[config.mk]
export PLATFORM = ihp-sg13g2
export DESIGN_NAME = led_inten_seq_flat
export DESIGN_NICKNAME = d
export VERILOG_FILES = /design/src/rtl/led_inten_seq_if.sv /design/src/rtl/led_inten_seq.sv /design/src/flat_wrapper.sv
export SDC_FILE = /design/constraint.sdc
export NUM_CORES = 1
export LEC_CHECK = 0
export BUFFER_PORTS_ARGS = -buffer_cell sg13g2_buf_2
export CAP_MARGIN = 0
export CORE_MARGIN = 25
export CORE_UTILIZATION = 45
export DETAILED_ROUTE_END_ITERATION = 7
export GPL_TIMING_DRIVEN = 0
export MAX_ROUTING_LAYER = Metal4
export PLACE_DENSITY_LB_ADDON = 0.15
export SETUP_SLACK_MARGIN = 0.2
export SKIP_CTS_REPAIR_TIMING = 1
export SLEW_MARGIN = 20
export SYNTH_ARGS = -nofsm -noshare
export SYNTH_HDL_FRONTEND = slang
export SYNTH_SLANG_ARGS = --single-unit
[constraint.sdc]
create_clock -name clk -period 8.6 [get_ports clk]
set_input_delay 0.43 -clock clk [delete_from_list [all_inputs] [get_ports clk]]
set_output_delay 0.43 -clock clk [all_outputs]
set_load 0.01 [all_outputs]
[src/rtl/led_inten_seq_if.sv]
// Sample-stream and result bundle for the LED-bar intensity engine.
// The master drives samples in; the slave returns RMS, peak-hold and thermometer.
interface led_inten_seq_if;
  logic        vld;
  logic [15:0] lft_chnnl;
  logic [15:0] rght_chnnl;
  logic [15:0] inten;
  logic [15:0] peak;
  logic [7:0]  LED;
  logic        busy;
  logic        done;
  logic        ovr;

  modport master (
    output vld, lft_chnnl, rght_chnnl,
    input  inten, peak, LED, busy, done, ovr
  );

  modport slave (
    input  vld, lft_chnnl, rght_chnnl,
    output inten, peak, LED, busy, done, ovr
  );
endinterface

[src/rtl/led_inten_seq.sv]
// Sequenced RMS of one L/R sample pair via one shared 16x16 multiplier and a
// bit-serial square root, followed by peak-hold/decay and an 8-segment thermometer.
module led_inten_seq #(
  parameter logic [15:0] STEP        = 16'h0200,
  parameter int unsigned HOLD_SMPLS  = 8,
  parameter int unsigned DECAY_SHIFT = 3
) (
  input logic            clk,
  input logic            rst_n,
  led_inten_seq_if.slave bus
);

  typedef enum logic [2:0] {StIdle, StSql, StSqr, StRoot, StUpd} state_e;

  state_e      state_q;
  logic [15:0] mag_l_q, mag_r_q;
  logic [31:0] acc_q, mean_q;
  logic [15:0] root_q;
  logic [3:0]  bit_q;
  logic [7:0]  hold_cnt_q;
  logic [15:0] inten_q, peak_q;
  logic [7:0]  led_q;
  logic        done_q, ovr_q;

  logic [15:0] mul_a, mul_b, trial;
  logic [31:0] product;
  logic [32:0] sum;
  logic [15:0] decay, peak_next;
  logic [7:0]  hold_next, led_next;

  // -32768 maps to 0x8000 because the negation wraps in 16 bits.
  function automatic logic [15:0] mag(input logic [15:0] x);
    return x[15] ? (~x + 16'd1) : x;
  endfunction

  assign trial = root_q | (16'd1 << bit_q);

  always_comb begin
    mul_a = 16'd0;
    mul_b = 16'd0;
    unique case (state_q)
      StSql: begin
        mul_a = mag_l_q;
        mul_b = mag_l_q;
      end
      StSqr: begin
        mul_a = mag_r_q;
        mul_b = mag_r_q;
      end
      StRoot: begin
        mul_a = trial;
        mul_b = trial;
      end
      default: ;
    endcase
  end

  assign product = 32'(mul_a) * 32'(mul_b);
  assign sum     = {1'b0, acc_q} + {1'b0, product};

  always_comb begin
    decay = peak_q >> DECAY_SHIFT;
    if (decay == 16'd0) decay = 16'd1;
    peak_next = peak_q;
    hold_next = hold_cnt_q;
    if (root_q >= peak_q) begin
      peak_next = root_q;
      hold_next = 8'd0;
    end else if (32'(hold_cnt_q) < HOLD_SMPLS) begin
      hold_next = hold_cnt_q + 8'd1;
    end else begin
      peak_next = (peak_q > decay) ? (peak_q - decay) : 16'd0;
    end
  end

  always_comb begin
    led_next    = 8'd0;
    led_next[0] = (peak_next != 16'd0);
    for (int i = 1; i < 8; i++) begin
      led_next[i] = ({16'd0, peak_next} > (i * 32'(STEP)));
    end
  end

  always_ff @(posedge clk or negedge rst_n) begin
    if (!rst_n) begin
      state_q    <= StIdle;
      mag_l_q    <= 16'd0;
      mag_r_q    <= 16'd0;
      acc_q      <= 32'd0;
      mean_q     <= 32'd0;
      root_q     <= 16'd0;
      bit_q      <= 4'd0;
      hold_cnt_q <= 8'd0;
      inten_q    <= 16'd0;
      peak_q     <= 16'd0;
      led_q      <= 8'd0;
      done_q     <= 1'b0;
      ovr_q      <= 1'b0;
    end else begin
      done_q <= 1'b0;
      // Samples arriving mid-computation are dropped and flagged.
      ovr_q  <= bus.vld && (state_q != StIdle);
      case (state_q)
        StIdle: begin
          if (bus.vld) begin
            mag_l_q <= mag(bus.lft_chnnl);
            mag_r_q <= mag(bus.rght_chnnl);
            state_q <= StSql;
          end
        end
        StSql: begin
          acc_q   <= product;
          state_q <= StSqr;
        end
        StSqr: begin
          mean_q  <= sum[32:1];
          root_q  <= 16'd0;
          bit_q   <= 4'd15;
          state_q <= StRoot;
        end
        StRoot: begin
          if (product <= mean_q) root_q <= trial;
          if (bit_q == 4'd0) state_q <= StUpd;
          else               bit_q   <= bit_q - 4'd1;
        end
        StUpd: begin
          inten_q    <= root_q;
          peak_q     <= peak_next;
          hold_cnt_q <= hold_next;
          led_q      <= led_next;
          done_q     <= 1'b1;
          state_q    <= StIdle;
        end
        default: state_q <= StIdle;
      endcase
    end
  end

  assign bus.inten = inten_q;
  assign bus.peak  = peak_q;
  assign bus.LED   = led_q;
  assign bus.busy  = (state_q != StIdle);
  assign bus.done  = done_q;
  assign bus.ovr   = ovr_q;

endmodule

[src/flat_wrapper.sv]
// flat-port wrapper written by rule: the top's interface ports become plain ports
module led_inten_seq_flat 
#(
  parameter logic [15:0] STEP        = 16'h0200,
  parameter int unsigned HOLD_SMPLS  = 8,
  parameter int unsigned DECAY_SHIFT = 3
)
  (clk, rst_n, bus_vld, bus_lft_chnnl, bus_rght_chnnl, bus_inten, bus_peak, bus_LED, bus_busy, bus_done, bus_ovr);
  led_inten_seq_if bus_i ();
  input logic clk;
  input logic rst_n;
  input wire logic [$bits(bus_i.vld)-1:0] bus_vld;
  input wire logic [$bits(bus_i.lft_chnnl)-1:0] bus_lft_chnnl;
  input wire logic [$bits(bus_i.rght_chnnl)-1:0] bus_rght_chnnl;
  output wire logic [$bits(bus_i.inten)-1:0] bus_inten;
  output wire logic [$bits(bus_i.peak)-1:0] bus_peak;
  output wire logic [$bits(bus_i.LED)-1:0] bus_LED;
  output wire logic [$bits(bus_i.busy)-1:0] bus_busy;
  output wire logic [$bits(bus_i.done)-1:0] bus_done;
  output wire logic [$bits(bus_i.ovr)-1:0] bus_ovr;
  assign bus_i.vld = bus_vld;
  assign bus_i.lft_chnnl = bus_lft_chnnl;
  assign bus_i.rght_chnnl = bus_rght_chnnl;
  assign bus_inten = bus_i.inten;
  assign bus_peak = bus_i.peak;
  assign bus_LED = bus_i.LED;
  assign bus_busy = bus_i.busy;
  assign bus_done = bus_i.done;
  assign bus_ovr = bus_i.ovr;
  led_inten_seq #(.STEP(STEP), .HOLD_SMPLS(HOLD_SMPLS), .DECAY_SHIFT(DECAY_SHIFT)) u_core (.clk(clk), .rst_n(rst_n), .bus(bus_i));
endmodule
Yosys cells after proc, flatten, opt, wreduce, memory -nomap -nowiden
Index checks and enable logic that the tools add are counted.
{"block": "word_totals", "word_cells": 73, "input_bits": 35, "out_inout_bits": 43, "ff_bits": 169}
{"block": "op_classes", "add_sub_neg": 6, "bitwise": 3, "order_cmp": 11, "reduce_logical": 13, "n_mux": 17, "n_eq_ne": 8, "multipliers": 1, "shifts": 1}
{"operator": "$mux 16", "count": 6}
{"operator": "$gt 16x12->1 const B", "count": 4}
{"operator": "$pmux 16 s3", "count": 1}
{"operator": "$add 32x32->33", "count": 1}
{"operator": "$add 16x1->16 const B", "count": 2}
{"operator": "$gt 16x11->1 const B", "count": 2}
{"operator": "$le 32x32->1", "count": 1}
{"operator": "$mul 16x16->32", "count": 1}
{"operator": "$not 16->16", "count": 2}
{"operator": "$pmux 16 s2", "count": 1}
{"operator": "$ge 16x16->1", "count": 1}
{"operator": "$gt 16x10->1 const B", "count": 1}
{"operator": "$gt 16x13->1", "count": 1}
{"operator": "$logic_not 16->1", "count": 1}
{"operator": "$mux 8", "count": 2}
{"operator": "$or 16x16->16", "count": 1}
{"operator": "$reduce_bool 16->1", "count": 1}
{"operator": "$shl 1x4->16 const A", "count": 1}
{"operator": "$sub 16x13->16", "count": 1}
{"operator": "$mux 13", "count": 1}
{"operator": "$pmux 3 s4", "count": 1}
{"operator": "$reduce_and 2->1", "count": 5}
{"operator": "$add 8x1->8 const B", "count": 1}
{"operator": "$lt 8x4->1 const B", "count": 1}
{"operator": "other kinds (15)", "count": 20}

Longest topological paths before layout
{"block": "depth", "ltp_word": 7, "ltp_mapped": 54, "mapped_depth_nobuf": 37}

Worst setup path before layout
Ideal clock, no wire load.
{"block": "synth_timing", "kind": "flip-flop to flip-flop", "from": "reg u_core.state_q[1]", "to": "reg u_core.mean_q[31]", "n_path_buf": 8, "t_arrival_ns": 5.577, "setup_time_ns": 0.137, "synth_period_minus_slack_ns": 5.714, "path_stages_with_launch": 46, "slack_ns": 2.886, "required_time_ns": 8.463, "cell_sequence": "dfrbpq_1 -> buf_16 -> buf_8 -> nand3b_1 -> a21o_1 -> buf_4 -> o21ai_1 -> nand3_1 -> buf_8 -> xor2_1 -> xnor2_1 -> o21ai_1 -> a221oi_1 -> xor2_1 -> xnor2_1 -> xor2_1 -> xor2_1 -> xnor2_1 -> [10 not listed] -> o21ai_1 -> a221oi_1 -> buf_2 -> o21ai_1 -> buf_4 -> a221oi_1 -> nor4_2 -> o21ai_1 -> a22oi_1 -> o21ai_1 -> nand2_2 -> a21oi_2 -> a221oi_1 -> o21ai_1 -> o21ai_1 -> a21o_1 -> o21ai_1 -> a221oi_1"}
{"block": "synth_via", "elab_chain_cells": 4, "word_cells_on_any_way": 6, "classes_between": "add/sub: 1; mul: 1; eq/ne: 3; mux: 1"}
{"item": "from (decl)", "line_no": "led_inten_seq.sv:15", "rtl": "state_e state_q;"}
{"item": "from (signal assigned)", "line_no": "led_inten_seq.sv:86", "rtl": "state_q <= StIdle;"}
{"item": "from (signal assigned)", "line_no": "led_inten_seq.sv:108", "rtl": "state_q <= StSql;"}
{"item": "from (signal assigned)", "line_no": "led_inten_seq.sv:113", "rtl": "state_q <= StSqr;"}
{"item": "$eq 3x2->1 (tied with other cells)", "line_no": "led_inten_seq.sv:41", "rtl": "unique case (state_q)"}
{"item": "$pmux 16 s3", "line_no": "led_inten_seq.sv:41"}
{"item": "$mul 16x16->32", "line_no": "led_inten_seq.sv:58", "rtl": "assign product = 32'(mul_a) * 32'(mul_b);"}
{"item": "$add 32x32->33", "line_no": "led_inten_seq.sv:59", "rtl": "assign sum = {1'b0, acc_q} + {1'b0, product};"}
{"item": "to (signal assigned)", "line_no": "led_inten_seq.sv:116", "rtl": "mean_q <= sum[32:1];"}
{"item": "to (decl)", "line_no": "led_inten_seq.sv:17", "rtl": "logic [31:0] acc_q, mean_q;"}
Parallel ways exist; a longest one is shown, timed or not.
A chain may end at the register's enable or synchronous reset.

Worst setup path after layout
{"block": "layout_timing", "from": "reg u_core.state_q[0]", "to": "reg u_core.root_q[6]"}
{"block": "layout_via", "elab_chain_cells": 6, "word_cells_on_any_way": 10, "classes_between": "mul: 1; order compare: 1; eq/ne: 4; mux: 2; reduce/logical: 2"}
{"item": "$eq 3x2->1 or $eq 3x1->1 (tied branches)", "line_no": "led_inten_seq.sv:41, led_inten_seq.sv:103"}
{"item": "$pmux 16 s3", "line_no": "led_inten_seq.sv:41"}
{"item": "$mul 16x16->32", "line_no": "led_inten_seq.sv:58"}
{"item": "$le 32x32->1", "line_no": "led_inten_seq.sv:122", "rtl": "if (product <= mean_q) root_q <= trial;"}
{"item": "$ne 2x1->1 (no source line)"}
{"item": "$reduce_and 2->1 (no source line)"}
{"item": "to (signal assigned)", "line_no": "led_inten_seq.sv:122"}
{"item": "to (decl)", "line_no": "led_inten_seq.sv:18", "rtl": "logic [15:0] root_q;"}
Parallel ways exist; a longest one is shown, timed or not.

==> results by group <==
Critical path
  – Critical Path Sink Type: flop
  – Cell family with most CP delay: compound AO/OA/AOI/OAI gates
  – Peak per-stage delay on the critical path: between 0.3 and 0.4 ns
  – Startpoint types: flop
  – Critical path type: reg2reg
  – Critical path fanouts, max: 8
  – Worst Path Required: between 8 and 9 ns
  – Slowest cell on the critical path: o21ai_1
  – WP buf/inv: 19
  – Critical path arrival: 8.01 ns
  – Top cell by count, worst path: o21ai_1

Global route
  – GRT Residual Overflow: 0
  – Vias in the first global route: 26500
  – Largest net degree at the start of global routing: 17
  – Initial antenna violation count: 1
  – GRT Total Usage: ~16%
  – First-pass GRT wire length: 183000 um

Timing
  – Final hold vios: 0
  – Final worst slack: around 0.79 ns
  – Fin. max-slew vios: 0
  – Slew margin rel.: roughly four fifths
  – Skew final: between 0.02 and 0.03 ns
  – Fmax: 128 MHz
  – Min Tclk post-route: 7.81 ns
  – RSZ-0062 raised after global routing: no
  – Pins over their fanout limit: 1
  – Period utilisation layout: 90.8%
  – Endpoints failing setup: 0
  – Final setup TNS: 0 ns
  – Slew @ Worst Pin: roughly 0.55 ns

Job
  – Maxcap violations: 0

Route
  – Routed length per instance: roughly 29 um
  – Metal2 WL: 55800 um
  – Initial DRC count: ~1800
  – DRC Markers: 0
  – Pre-antenna DRT Iters: 6
  – Routed wl Metal3: around 57000 um
  – Final antenna-violating net count: 0
  – Metal4 wire len: ~6500 um
  – Via count: approximately 27000
  – DRT Wirelength: roughly 120000 um
  – DR vias/cell: approximately 6.6

Yosys
  – Post-Syn Area per Cell: roughly 12 um^2
  – Synth area leaders: dfrbpq_1 19%, xnor2_1 10%, o21ai_1 9.9%
  – Synth area leader: dfrbpq_1
  – Simple-gate portion of the synthesized area: between 20% and 30%
  – Mux contribution to synthesized area: 3.27%
  – Syn Inst Count: approximately 3700
  – Complex-gate fraction of the synthesized area: between 20% and 30%
  – Distinct cell type count after synthesis: 37
  – Synthesized area: 0.0436 mm^2
  – Sequential fraction of the synthesis area: a little under a fifth
  – Xor and xnor fraction of the mapped netlist area: between 10 and 15%
  – Main combinational cell family by area after synthesis: simple AND/OR/NAND/NOR gates
  – Synth top area share: between 10% and 20%
  – Top_reg_cell synth: dfrbpq_1
  – Net Count, Synth: around 3800
  – Register bit total from synthesis: roughly 170
  – Synth warn: 1

Place
  – GP Congestion: approximately 0.6
  – Port bufs: between 70 and 80
  – Post-DP HPWL: approximately 98000 um
  – Setup WS pre-CTS: 0.123 ns
  – Placement Cell Area: around 0.046 mm^2

Die
  – Ports: slightly below 80
  – Tap Cells: 0
  – Initial Utilization: between 40% and 50%
  – Die Y: about 360 um
  – FP Rows: ~80
  – Core area: approximately 0.095 mm^2
  – Die ar.: about 0.13 mm^2
  – Die span in x: 361 um

Final layout
  – Share of post-route cells with drive strength above 1: ~8.5%
  – Finished Cell Area: 0.0482 mm^2
  – Nets: approximately 4100
  – Layout area overhead: 10.5%
  – Sequential cell area: between 0.008 and 0.009 mm^2
  – Fillers: around 5900
  – Multi-input logic area: a little over 0.03 mm^2
  – Antenna cells: 0

CTS
  – TritonCTS clock tree: done
  – Sink Count: roughly 170
  – CTS Buffer Depth: 3
  – CTS H-tree lvls: 5
  – Clk pin slew, worst setup/hold paths: 0.02 ns
  – Clk Latency, worst-skew pair: about 0.32 ns
  – Cts bufs inserted: 49
  – CTS Root Cell: buf_16

Worst hold path
  – HP Class: reg2reg

Status
  – Failing checks: max-fanout violations
  – Status: complete, but fails checks
-- cell usage after synthesis, types with 60 or more instances --
cell type	instances
a221oi_1	84
xnor2_1	299
o21ai_1	476
buf_1	312
nand3_1	119
xor2_1	106
and2_1	108
a22oi_1	112
nor3_1	100
inv_1	115
nor2_1	300
a21oi_1	259
a21o_1	127
nand2_1	446
mux2_1	68
buf_2	104
nor2b_1	60
dfrbpq_1	168
-- placed cells by master (no fill, tap or decap), types with 10 or more instances in the layout --
cell type and n:
buf_2 203, nand3b_1 29, nor2b_1 60, nor4_1 35
a22oi_1 112, buf_16 50, buf_8 12, nand2_1 445
nor3_1 99, a21oi_1 257, buf_1 499, xor2_1 106
dfrbpq_1 168, and2_1 108, nor2_1 300, or2_1 35
and3_1 26, inv_1 122, xnor2_1 299, and4_1 14
buf_4 51, nand4_1 59, o21ai_1 476, a221oi_1 84
nand2b_1 59, nand3_1 119, a21oi_2 10, a21o_1 127
or3_1 23, mux2_1 68
-- through the flow --
stage          cells  util (%)  hold slack, ns
2_1_floorplan   3744         -           0.255
3_5_place_dp    4009      48.0           0.268
4_1_cts         4066      50.4           0.204
6_report        4089      50.7           0.275
3_3_place_gp    3819      46.6           0.266
5_1_grt         4089      50.7           0.128
-- worst register-to-register path: cells and delay by family (launching register included) --
kind	cells	stage delay, ns
AO/OA/AOI/OAI	21	2.77
buffers and inverters	19	2.61
XOR/XNOR	7	1.27
AND/OR/NAND/NOR	6	0.67
flip-flops	1	0.18
multiplexers	1	0.18
-- cell type report --
cell class                      instances  area share (%)
Inverter                              115            1.30
Multi-Input combinational cell       2983            63.4
Sequential cell                       168            17.1
Buffer                                478            8.83
Clock buffer                           49            4.61
Clock inverter                          8          0.0904
Timing Repair Buffer                  288            4.73
-- flip-flops by register name (all words and copies together) (netlist names) --
signal / flops
u_core.state_q: 3
u_core.bus.LED: 8
u_core.hold_cnt_q: 8
u_core.bus.done: 1
u_core.acc_q: 31
u_core.mean_q: 32
u_core.mag_r_q: 16
u_core.bus.ovr: 1
u_core.mag_l_q: 16
u_core.root_q: 16
u_core.bus.inten: 16
u_core.bus.peak: 16
u_core.bit_q: 4
-- per-layer routing --
layer   share of wire [%]  global-route usage (%)  vias up
Metal5                  0                       -        -
Metal4                5.5                   0.293        0
Metal3                 48                    20.2      895
Metal2                 47                    26.8    12600
Metal1                  -                       -    13600
-- worst paths after layout --
path / start / endpoint / slack (ns) / depth (start not counted)
min in group asynchronous: rst_n / u_core.mag_r_q[14] / 0.59 / 2
hold reg to reg: u_core.hold_cnt_q[4] / u_core.hold_cnt_q[4] / 0.27 / 1
hold / removal: u_core.hold_cnt_q[4] / u_core.hold_cnt_q[4] / 0.27 / 1
setup / recovery: u_core.state_q[0] / u_core.root_q[6] / 0.79 / 54
max in group asynchronous: rst_n / u_core.bus.LED[5] / 7.11 / 6
setup reg to reg: u_core.state_q[0] / u_core.root_q[6] / 0.79 / 54
-- kinds of logic (layout without fill, tap and decap cells) --
| logic type | Yosys count | in the layout |
|---|---|---|
| compound gates | 1066 | 1066 |
| xor+xnor | 405 | 405 |
| buf+inv | 593 | 938 |
| flops | 168 | 168 |
| mux | 73 | 73 |
| simple gates | 1439 | 1439 |
Power is not shown: default switching activity piles up to over one toggle a cycle in this logic, so the estimate is an artifact.
